File: config.mk
export PLATFORM = ihp-sg13g2
export DESIGN_NAME = regfile_dump_reader
export DESIGN_NICKNAME = d
export VERILOG_FILES = /design/src/rtl/regfile_dump_reader.sv
export SDC_FILE = /design/constraint.sdc
export NUM_CORES = 1
export LEC_CHECK = 0
export ABC_AREA = 1
export BUFFER_PORTS_ARGS = -buffer_cell sg13g2_buf_2
export CAP_MARGIN = 20
export CELL_PAD_IN_SITES_DETAIL_PLACEMENT = 0
export CELL_PAD_IN_SITES_GLOBAL_PLACEMENT = 2
export CORE_UTILIZATION = 32
export CTS_CLUSTER_DIAMETER = 200
export CTS_CLUSTER_SIZE = 7
export DETAILED_ROUTE_END_ITERATION = 10
export GPL_TIMING_DRIVEN = 0
export PLACE_DENSITY = 0.8
export SETUP_SLACK_MARGIN = 0.1
export SYNTH_ARGS = -nofsm -noshare
export SYNTH_HDL_FRONTEND = slang
export SYNTH_SLANG_ARGS = --single-unit
File: constraint.sdc
create_clock -name clk -period 1.1 [get_ports clk]
set_input_delay 0.055 -clock clk [delete_from_list [all_inputs] [get_ports clk]]
set_output_delay 0.055 -clock clk [all_outputs]
set_load 0.01 [all_outputs]
File: src/rtl/regfile_dump_reader.sv
// regfile_dump_reader: walks an inclusive, wrapping register range and streams each word over valid/ready; REGDUMP_SKIP_ZERO_EN drops zero words except the last
module regfile_dump_reader #(
   parameter int size = 32
) (
   input  logic            clk,
   input  logic            rst_n,
   input  logic            start,
   input  logic            abort,
   input  logic [4:0]      first_reg,
   input  logic [4:0]      last_reg,
   output logic [4:0]      rf_read_reg,
   input  logic [size-1:0] rf_read_data,
   output logic            dump_valid,
   input  logic            dump_ready,
   output logic [size-1:0] dump_data,
   output logic [4:0]      dump_index,
   output logic            dump_last,
   output logic            busy,
   output logic            done
);
   localparam logic [1:0] IDLE = 2'd0, READ = 2'd1, SEND = 2'd2, DONE = 2'd3;
   logic [1:0] state;
   logic [4:0] cnt, end_reg;
   logic skip;
`ifdef REGDUMP_SKIP_ZERO_EN
   assign skip = (rf_read_data == '0) && (cnt != end_reg);
`else
   assign skip = 1'b0;
`endif
   assign rf_read_reg = cnt;
   assign busy = (state == READ) || (state == SEND);
   assign dump_valid = state == SEND;
   assign done = state == DONE;
   always_ff @(posedge clk or negedge rst_n)
      if (!rst_n) begin
         state <= IDLE;
         cnt <= '0;
         end_reg <= '0;
         dump_data <= '0;
         dump_index <= '0;
         dump_last <= 1'b0;
      end else if (abort && busy)
         state <= IDLE;
      else
         case (state)
            IDLE: if (start) begin
               cnt <= first_reg;
               end_reg <= last_reg;
               state <= READ;
            end
            READ: if (skip)
               cnt <= cnt + 5'd1;
            else begin
               dump_data <= rf_read_data;
               dump_index <= cnt;
               dump_last <= cnt == end_reg;
               state <= SEND;
            end
            SEND: if (dump_ready) begin
               state <= dump_last ? DONE : READ;
               if (!dump_last) cnt <= cnt + 5'd1;
            end
            default: state <= IDLE;
         endcase
endmodule

==> results of run 1 <==
how the worst min path moves through the flow:
stage                    endpoint  slack [ns]  cells past startpoint
finish               dump_data[8]        0.02                      2
global route        dump_data[23]      0.0003                      2
CTS                 dump_data[14]    0.000007                      2
detailed placement     end_reg[0]        0.24                      3
global placement       end_reg[0]        0.24                      3
floorplan            dump_data[0]        0.15                      0
cell type report:
class,instances,area share
inverter,14,0.0137
buffer,6,0.0207
clock buffer,9,0.0230
clock inverter,6,0.00575
sequential,50,0.432
multi-input combinational,122,0.242
timing repair buffer,138,0.264
synthesized netlist by cell type:
master and number:
o21ai_1 12, buf_2 1, nor2_1 17, buf_8 3, mux2_1 33, nand2_2 3, nor2b_1 1, nand3_1 3
nand2b_1 2, nand2_1 36, nor2_2 2, buf_4 2, xor2_1 1, mux2_2 3, inv_1 14, dfrbpq_1 50
nor3_1 2, a21oi_1 6, xnor2_1 1
placed cells by master, fill, tap and decap left out, drive strengths merged, types with 3 or more instances in the layout:
| cell | count |
|---|---|
| dfrbpq | 50 |
| nand3 | 3 |
| a21oi | 6 |
| nand2 | 39 |
| buf | 123 |
| o21ai | 12 |
| inv | 20 |
| nor2 | 19 |
| mux2 | 36 |
| dlygate4sd3 | 30 |
cells by family (layout without fill, tap and decap cells):
kind of cell	count (synthesis)	after routing
AOI/OAI and AO/OA	18	18
xor gates and xnor gates	2	2
buffers and inverters	20	173
DFF	50	50
muxes	36	36
and+or+nand+nor	66	66
timing repair:
| item | 4_1_cts | 5_1_grt |
|---|---|---|
| hold endpoints to repair | 12 | 18 |
| hold buffers | 12 | 18 |
| endpoints found under the setup margin | 33 | 30 |
| setup buffers | 2 | 1 |
| pin swaps | 1 | 1 |
| gates resized for setup | 11 | 7 |
| cloned | 0 | 0 |
per-layer routing:
metal,part of all wire,wire length (um),track usage
Metal2,0.54,4740,0.133
Metal3,0.46,4020,0.0899
Metal4,0,0,0
Metal5,0,0,0
per-stage QoR:
step	utilization	setup TNS [ns]	setup slack, ns
floorplan	-	0	0.257
finish	0.466	0	0.178
CTS	0.438	0	0.115
global route	0.466	0	0.101
detailed placement	0.404	-1.32	-0.0613
global placement	0.396	0	0.0406
worst reg2reg max path, delay by kind of cell (launching register included):
kind                   cells  stage delay [ns]
buffers and inverters      4             0.31
DFF                        1             0.21
and+or+nand+nor            2             0.14
muxes                      1             0.14
power groups by stage:
| stage | Sequential (uW) | Combinational [uW] | Clock (uW) |
|---|---|---|---|
| after floorplan | 4140 | 1190 | 0 |
| after global placement | 4030 | 2280 | 0 |
| after detailed placement | 4050 | 2300 | 0 |
| after CTS | 4020 | 2400 | 760 |
| after global routing | 4090 | 2700 | 836 |
| final | 4010 | 2450 | 733 |
==> metrics.md, run 1 <==
| Metric | Value |
|---|---|
| Synthesized area | 4000 um^2 |
| Well Taps | 0 |
| Lkg Pwr | 0.450 uW |
| Hold slack | 0.0180 ns |
| Core ar. | 12,200 um^2 |
| CTS buffer count | 9 |
| Simple-gate share of the synthesized area | 0.128 |
| Initial Util | 0.327 |
| Design area | 5680 um^2 |
| Critical Path Start Type | register |
| Placed cell area | 4930 um^2 |
| Die height | 147 um |
| Cells after Synth | 192 |
| Final ANT Viol Nets | 0 |
| Crit path DAT | 1.04 ns |
| Main combinational cell family by area after synthesis | multiplexers |
| Filler cells | 718 |
| Flop pwr share | 0.557 |
| Compound-gate portion of the synthesized area | 0.0409 |
| Worst-path cell chain | inv_1 -> nor2_2 -> nand2_2 -> buf_8 -> buf_8 -> buf_8 -> mux2_1 |
| Antenna cells | 0 |
| Clock power share | 0.102 |
| Worst-Skew Late Latency | 0.23 ns |
| Synth area leaders | dfrbpq_1 61%, mux2_1 15%, nand2_1 6.5% |
| Cell seen most often among critical-path stages | buf_8 |
| Layout Nets | 388 |
| HPWL Detailed | 6.68 mm |
| Final min period | 0.922 ns |
| Hold path start | rf_read_data[8] |
| Area delta synth->final | 42.2% |
| Iteration-0 DRC Markers | 54 |
| GRT Util Overall | 0.0544 |
| Clock transition at path regs | 0.05 ns |
| Sw Share | 0.255 |
| Sequential area share after synthesis | 0.613 |
| Run status | complete, no violations |
| Worst r2r dst | dump_data[0] |
| Clock Tree Root | buf_4 |
| Gp weighted congestion | 0.497 |
| Placed Cells incl. Taps | 297 |
| Std-Cell Rows | 29 |
| Worst slew margin | 0.904 |
| Syn avg cell area | 20.8 um^2 |
| Area share of xor/xnor cells in the synthesized design | 0.00726 |
| Max reg flops | 32 |
| Tcrit/Tclk final | 0.838 |
| CTS tree | done |
| Max stage delay on crit path | 0.21 ns |
| R2R Path Start | state[0] |
| Global route overflow | 0 |
| Pins over their fanout limit | 0 |
| Ports | 93 |
| Multi-input gate area | 1370 um^2 |
| Worst Clk Skew | 0.00645 ns |
| Initial antenna violation count | 0 |
| Largest reg by FF count | dump_data |
| Residual DRC | 0 |
| Final Hold Viols | 0 |
| Layout Cells excl Fill | 345 |
| Cell depth of the worst setup path | 7 |
| Via/cell ratio | 5.10 |
| Mux cell area share after synthesis | 0.165 |
| Top cell type's share of synthesized area | 0.613 |
| Worst hold path class | in -> reg |
| Share of cells above drive strength 1 | 0.365 |
| Power Density | 1270 nW/um^2 |
| CP Capture Type | register |
| Synth Register Bits | 50 |
| Worst Setup EP | dump_data[0] |
| CP delay by family, top | buffers and inverters |
| P_int | 5360 uW |
| Largest fanout on the critical path | 8 |
| Net Sw Power | 1840 uW |
| Reg2Reg Depth | 7 |
| First-pass GRT wire length | 12.6 mm |
| Worst vdd ir | 19,900 uV |
| Synth unique cells | 19 |
| Final setup fails | 0 |
| Worst-Margin Slew | 0.241 ns |
| # H-tree levels | 3 |
| Die area | 21,500 um^2 |
| I/O Buffers | 92 |
| PnR Total Power | 7200 uW |
| RSZ-0062 raised after global routing | yes |
| WP data required | 1.22 ns |
| Combinational power share | 0.341 |
| Vias | 1,761 |
| Drt pass-1 iters | 4 |
| Syn Nets | 239 |
| FMAX | 1.09 GHz |
| Flop2flop setup slack | 0.18 ns |
| Max clock buf depth | 2 |
| Critical path startpoint | state[0] |
| Largest net degree at the start of global routing | 9 |
| Worst path bufs/invs | 4 |
| Die Width | 147 um |
| Average wire per standard cell | 25.4 um |
| Yosys top cell by area | dfrbpq_1 |
| Sink Count | 50 |
| WS Path Type | reg -> reg |
| Max Slew Vio Count | 0 |
| Number of global-route vias before repair | 1,903 |
| Sequential cell area | 2450 um^2 |
| Ys Warns | 1 |
| Max cap viols | 0 |
| Worst path slowest cell | dfrbpq_2 |
| Total length of routed wires | 8.75 mm |
(Power assumes the default switching activity.)
==> inputs of run 2 (changes only) <==
--- a/config.mk
+++ b/config.mk
@@ -10,12 +10,12 @@
 export CAP_MARGIN = 20
 export CELL_PAD_IN_SITES_DETAIL_PLACEMENT = 0
 export CELL_PAD_IN_SITES_GLOBAL_PLACEMENT = 2
-export CORE_UTILIZATION = 32
+export CORE_UTILIZATION = 29
 export CTS_CLUSTER_DIAMETER = 200
 export CTS_CLUSTER_SIZE = 7
 export DETAILED_ROUTE_END_ITERATION = 10
 export GPL_TIMING_DRIVEN = 0
-export PLACE_DENSITY = 0.8
+export PLACE_DENSITY = 0.76
 export SETUP_SLACK_MARGIN = 0.1
 export SYNTH_ARGS = -nofsm -noshare
 export SYNTH_HDL_FRONTEND = slang
==> constraint.sdc (replaced) <==
create_clock -name clk -period 0.8 [get_ports clk]
set_input_delay 0.04 -clock clk [delete_from_list [all_inputs] [get_ports clk]]
set_output_delay 0.04 -clock clk [all_outputs]
set_load 0.01 [all_outputs]
==> run 2 against run 1 <==
The flow now finishes with violations (negative setup slack). Cell area increased by 4.8%. Sequential share of layout area decreased by 1.9 points. Global-route usage barely moved. Fmax is 1.8% higher. Register-to-register slack lost 0.28 ns. Count of clock-buffer cells in the layout increased by 1. Non-clock buffer count rose by 15. Clock power increased by 36%. Largest power group unchanged.
==> metrics.md, run 2 (same netlist as run 1, synthesis figures left out) <==
| Metric | Value |
|---|---|
| Largest fanout on the critical path | 8 |
| Total length of routed wires | 9.22 mm |
| Filler cells | 789 |
| Tcrit/Tclk final | 1.13 |
| Setup tns final | -3.24 ns |
| # H-tree levels | 3 |
| Residual DRC | 0 |
| Layout Cells excl Fill | 361 |
| Commonest non-fill, non-tap cells in the layout | 96 x buf_2, 46 x dfrbpq_1, 37 x dlygate4sd3_1, 33 x nand2_1, 33 x mux2_1 |
| R2R Path Start | state[0] |
| CTS buffer count | 9 |
| Worst r2r dst | dump_data[9] |
| WP data required | 0.91 ns |
| Drt pass-1 iters | 4 |
| Sink Count | 50 |
| Largest reg by FF count | dump_data |
| Vias | 1,805 |
| Cells on Worst Hold Path | 3 |
| Final ANT Viol Nets | 0 |
| Die height | 152 um |
| Initial antenna violation count | 0 |
| FMAX | 1.10 GHz |
| Share of cells above drive strength 1 | 0.388 |
| Max clock buf depth | 2 |
| Area delta synth->final | 49.0% |
| Flop pwr share | 0.542 |
| Power Density | 1710 nW/um^2 |
| Worst-Margin Slew | 0.242 ns |
| Max cap viols | 0 |
| Average wire per standard cell | 25.6 um |
| P_int | 7570 uW |
| Max Slew Vio Count | 0 |
| Layout Nets | 403 |
| Largest net degree at the start of global routing | 9 |
| Core ar. | 13,300 um^2 |
| I/O Buffers | 92 |
| Pins over their fanout limit | 0 |
| Die Width | 152 um |
| HPWL Detailed | 6.85 mm |
| Global route overflow | 0 |
| Worst-Skew Late Latency | 0.23 ns |
| Failing checks | negative setup slack |
| First-pass GRT wire length | 14.1 mm |
| Worst Clk Skew | 0.00552 ns |
| Iteration-0 DRC Markers | 69 |
| Critical Path Start Type | register |
| Sw Share | 0.255 |
| Worst hold path class | in -> reg |
| Gp weighted congestion | 0.538 |
| Antenna cells | 0 |
| RSZ-0062 raised after global routing | yes |
| GRT Util Overall | 0.0540 |
| Well Taps | 0 |
| Placed Cells incl. Taps | 296 |
| Net Sw Power | 2590 uW |
| CP Capture Type | register |
| Reg2Reg Depth | 7 |
| Run status | complete, but fails checks |
| Clock power share | 0.099 |
| Fin util | 0.448 |
| Worst Hold Endpoint | state[1] |
| PnR Total Power | 10,200 uW |
| CTS tree | done |
| Initial Util | 0.301 |
| Hold path start | dump_ready |
| Clock transition at path regs | 0.05 ns |
| Worst vdd ir | 14,600 uV |
| Lkg Pwr | 0.507 uW |
| Std-Cell Rows | 30 |
| Combinational power share | 0.359 |
| Final min period | 0.905 ns |
| Worst slew margin | 0.904 |
| Final setup fails | 48 |
| WS Path Type | reg -> reg |
| Final Worst Setup Slack | -0.105 ns |
| Most common cell after layout, fill and taps aside | buf_2 |
| Ports | 93 |
| Number of global-route vias before repair | 2,027 |
| Place WS | -0.284 ns |
| Clock Tree Root | buf_4 |
| Die area | 23,200 um^2 |
| Crit path DAT | 1.02 ns |
| Flop2flop setup slack | -0.11 ns |
| Max reg flops | 32 |
| Via/cell ratio | 5.00 |
| Final Hold Viols | 0 |
-- run 2: cell types whose count changed in the layout (fill, tap and decap cells not counted), sizes merged --
cell,delta
dlygate4sd3,+7
buf,+9
-- run 2: area by class of cell --
class                           count  area (um^2)  area share
Clock buffer                       10          138      0.0231
Sequential cell                    50         2460       0.412
Buffer                              6          132      0.0222
Timing Repair Buffer              153         1720       0.288
Inverter                           14         78.0      0.0131
Clock inverter                      6         32.7     0.00548
Multi-Input combinational cell    122         1400       0.235
-- run 2: power by group through the flow --
stage | clock [uW] | sequential [uW] | combinational [uW]
3_5_place_dp | 0 | 5570 | 3250
4_1_cts | 1040 | 5510 | 3670
3_3_place_gp | 0 | 5540 | 3240
2_1_floorplan | 0 | 5700 | 1700
5_1_grt | 1130 | 5620 | 4030
6_report | 1000 | 5510 | 3650
-- run 2: metal layers --
| metal | vias to the layer above | share of wire | GRT usage | wire length, um |
|---|---|---|---|---|
| Metal5 | - | 0 | 0 | 0 |
| Metal2 | 795 | 0.51 | 0.123 | 4670 |
| Metal1 | 1008 | - | - | - |
| Metal3 | 2 | 0.49 | 0.0960 | 4540 |
| Metal4 | 0 | 0.0017 | 0 | 16 |
-- run 2: what timing repair did --
item,in CTS,in global routing
endpoints found under the hold margin,33,4
resized for setup,20,7
pin swaps,6,4
setup buffers,11,1
hold buffers,33,4
endpoints found under the setup margin,67,55
-- run 2: stage by stage --
step	instance area (um^2)	hold WS, ns
after floorplan	4030	0.137
after global placement	4870	0.221
after detailed placement	4960	0.223
after CTS	5860	0.00223
after global routing	5960	0.0139
final	5960	0.0416
-- run 2: worst max path at each step --
stage / depth (start not counted) / from / end
6_report: 7 / state[0] / dump_data[9]
4_1_cts: 8 / state[0] / rf_read_reg[3]
3_5_place_dp: 7 / state[0] / dump_data[15]
2_1_floorplan: 7 / state[1] / rf_read_reg[3]
5_1_grt: 8 / state[0] / rf_read_reg[3]
3_3_place_gp: 7 / state[1] / rf_read_reg[3]
-- run 2: worst max-delay path, stage by stage (launching register included) --
cell	delay (ns)
dfrbpq_2	0.20
inv_1	0.05
nor2_2	0.08
nand2_2	0.06
buf_8	0.09
buf_8	0.08
buf_8	0.08
mux2_1	0.13
==> inputs of run 3 (changes only) <==
--- a/config.mk
+++ b/config.mk
@@ -10,12 +10,12 @@
 export CAP_MARGIN = 20
 export CELL_PAD_IN_SITES_DETAIL_PLACEMENT = 0
 export CELL_PAD_IN_SITES_GLOBAL_PLACEMENT = 2
-export CORE_UTILIZATION = 29
+export CORE_UTILIZATION = 35
 export CTS_CLUSTER_DIAMETER = 200
 export CTS_CLUSTER_SIZE = 7
 export DETAILED_ROUTE_END_ITERATION = 10
 export GPL_TIMING_DRIVEN = 0
-export PLACE_DENSITY = 0.76
+export PLACE_DENSITY = 0.86
 export SETUP_SLACK_MARGIN = 0.1
 export SYNTH_ARGS = -nofsm -noshare
 export SYNTH_HDL_FRONTEND = slang
==> constraint.sdc (replaced) <==
create_clock -name clk -period 1.13 [get_ports clk]
set_input_delay 0.0565 -clock clk [delete_from_list [all_inputs] [get_ports clk]]
set_output_delay 0.0565 -clock clk [all_outputs]
set_load 0.01 [all_outputs]
==> run 3 against run 2 <==
The flow now finishes without violations. Register-to-register slack gained 0.27 ns. Die area decreased by 13%. Final cell count shrank 3.6%. Worst setup slack gained 0.27 ns. Utilization grew 7.7 points. Combinational power fell by 35%. Hold slack got worse by 0.022 ns. Fmax shrank 6.5%. Critical endpoint is now dump_data[21]. Critical path depth unchanged. Largest power group unchanged. Wire length grew 1.6%.
==> metrics.md, run 3 (same netlist as run 1, synthesis figures left out) <==
| Metric | Value |
|---|---|
| Std-Cell Rows | 27 |
| Crit path DAT | 1.09 ns |
| WS Path Type | reg -> reg |
| Net Sw Power | 1830 uW |
| RSZ-0062 raised after global routing | no |
| Sink Count | 50 |
| GRT Util Overall | 0.0580 |
| Max reg flops | 32 |
| Flop pwr share | 0.556 |
| Placed cell area | 4920 um^2 |
| Gp weighted congestion | 0.496 |
| Drt pass-1 iters | 4 |
| Fin util | 0.525 |
| Tcrit/Tclk final | 0.857 |
| Ports | 93 |
| Max clock buf depth | 2 |
| I/O Buffers | 92 |
| Initial Util | 0.368 |
| Core ar. | 10,900 um^2 |
| Worst-Margin Slew | 0.243 ns |
| Most common cell after layout, fill and taps aside | buf_2 |
| CTS buffer count | 9 |
| Residual DRC | 0 |
| Average wire per standard cell | 26.9 um |
| Max stage delay on crit path | 0.22 ns |
| Max Slew Vio Count | 0 |
| Layout Cells excl Fill | 348 |
| Placed Cells incl. Taps | 296 |
| Largest net degree at the start of global routing | 9 |
| Clock power share | 0.104 |
| Vias | 1,825 |
| Commonest non-fill, non-tap cells in the layout | 93 x buf_2, 48 x dfrbpq_1, 35 x nand2_1, 34 x dlygate4sd3_1, 33 x mux2_1 |
| Max cap viols | 0 |
| Run status | complete, no violations |
| Worst Hold Endpoint | dump_data[18] |
| Initial antenna violation count | 0 |
| Share of cells above drive strength 1 | 0.356 |
| # H-tree levels | 3 |
| R2R Path Start | state[0] |
| Clock transition at path regs | 0.06 ns |
| HPWL Detailed | 6.64 mm |
| CP Capture Type | register |
| Global route overflow | 0 |
| Combinational power share | 0.340 |
| Worst path bufs/invs | 4 |
| CP delay by family, top | buffers and inverters |
| Final Hold Viols | 0 |
| Final min period | 0.968 ns |
| Final setup fails | 0 |
| Pins over their fanout limit | 0 |
| First-pass GRT wire length | 12.6 mm |
| Worst slew margin | 0.903 |
| Setup tns final | 0 ns |
| Die Width | 142 um |
| FMAX | 1.03 GHz |
| Worst-Skew Late Latency | 0.24 ns |
| CTS tree | done |
| Filler cells | 615 |
| Iteration-0 DRC Markers | 83 |
| Antenna cells | 0 |
| Worst r2r dst | dump_data[21] |
| Power Density | 1230 nW/um^2 |
| Worst vdd ir | 15,400 uV |
| Design area | 5710 um^2 |
| Total length of routed wires | 9.37 mm |
| Worst hold path class | in -> reg |
| Die height | 142 um |
| Critical Path Start Type | register |
| Clock Tree Root | buf_4 |
| Well Taps | 0 |
| Hold path start | rf_read_data[18] |
| Cell seen most often among critical-path stages | buf_8 |
| Final ANT Viol Nets | 0 |
| Number of global-route vias before repair | 1,864 |
| P_int | 5190 uW |
| Flop2flop setup slack | 0.16 ns |
| Worst-path cell chain | inv_1 -> nor2_2 -> nand2_2 -> buf_8 -> buf_8 -> buf_4 -> mux2_1 |
| Cells on Worst Hold Path | 2 |
| Worst path slowest cell | dfrbpq_2 |
| Reg2Reg Depth | 7 |
| Lkg Pwr | 0.365 uW |
| Largest reg by FF count | dump_data |
| Largest fanout on the critical path | 8 |
| Sw Share | 0.260 |
| Die area | 20,100 um^2 |
| Via/cell ratio | 5.24 |
| Area delta synth->final | 42.9% |
| Layout Nets | 391 |
| Worst Clk Skew | 0.00766 ns |
| WP data required | 1.25 ns |
run 3: changes by cell type in the layout (fill, tap and decap cells not counted), sizes merged:
| cell | delta |
|---|---|
| buf | -10 |
| dlygate4sd3 | -3 |
run 3: layout make-up:
class | count | area, um^2 | share of cell area
sequential | 50 | 2450 | 0.429
timing repair buffer | 141 | 1530 | 0.267
multi-input combinational | 122 | 1370 | 0.240
clock buffer | 9 | 131 | 0.0229
buffer | 6 | 118 | 0.0206
inverter | 14 | 76.2 | 0.0133
clock inverter | 6 | 32.7 | 0.00572
run 3: how the worst max path moves through the flow:
stage | end | from | cells past startpoint | slack (ns)
after floorplan | dump_data[22] | state[0] | 6 | 0.29
after CTS | rf_read_reg[3] | state[1] | 7 | 0.10
after global routing | dump_data[14] | state[0] | 7 | 0.1
after detailed placement | dump_data[5] | state[0] | 7 | -0.01
final | dump_data[21] | state[0] | 7 | 0.16
after global placement | rf_read_reg[3] | state[1] | 7 | 0.1
run 3: metal layers:
| layer | global-route usage | share of wire | up-vias | wire, um |
|---|---|---|---|---|
| Metal1 | - | - | 980 | - |
| Metal2 | 0.131 | 0.51 | 841 | 4810 |
| Metal3 | 0.104 | 0.49 | 4 | 4550 |
| Metal4 | 0 | 0.00096 | 0 | 9 |
| Metal5 | 0 | 0 | - | 0 |
run 3: worst reg2reg max path, stage by stage (launching register included):
cell      delay [ns]
dfrbpq_2        0.22
inv_1           0.05
nor2_2          0.08
nand2_2         0.07
buf_8           0.10
buf_8           0.08
buf_4           0.10
mux2_1          0.15
run 3: stage by stage:
step	hold WS [ns]	total power (uW)	worst slack, ns
floorplan	0.154	5190	0.287
global placement	0.241	6140	0.0962
detailed placement	0.241	6180	-0.0108
CTS	0.000335	6960	0.104
global route	-0.00396	7430	0.0963
finish	0.0195	7020	0.162
run 3: power by group through the flow:
| stage | Sequential, uW | Clock, uW | Combinational [uW] |
|---|---|---|---|
| 6_report | 3900 | 732 | 2380 |
| 5_1_grt | 3980 | 825 | 2620 |
| 4_1_cts | 3900 | 748 | 2310 |
| 3_5_place_dp | 3920 | 0 | 2260 |
| 3_3_place_gp | 3910 | 0 | 2230 |
| 2_1_floorplan | 4030 | 0 | 1160 |
run 3: what timing repair did:
item | 4_1_cts | 5_1_grt
hold buffers | 3 | 31
cloned | 0 | 0
setup endpoints to repair | 31 | 34
endpoints found under the hold margin | 3 | 31
setup buffers | 0 | 3
pin swaps | 0 | 1
gates resized for setup | 10 | 4
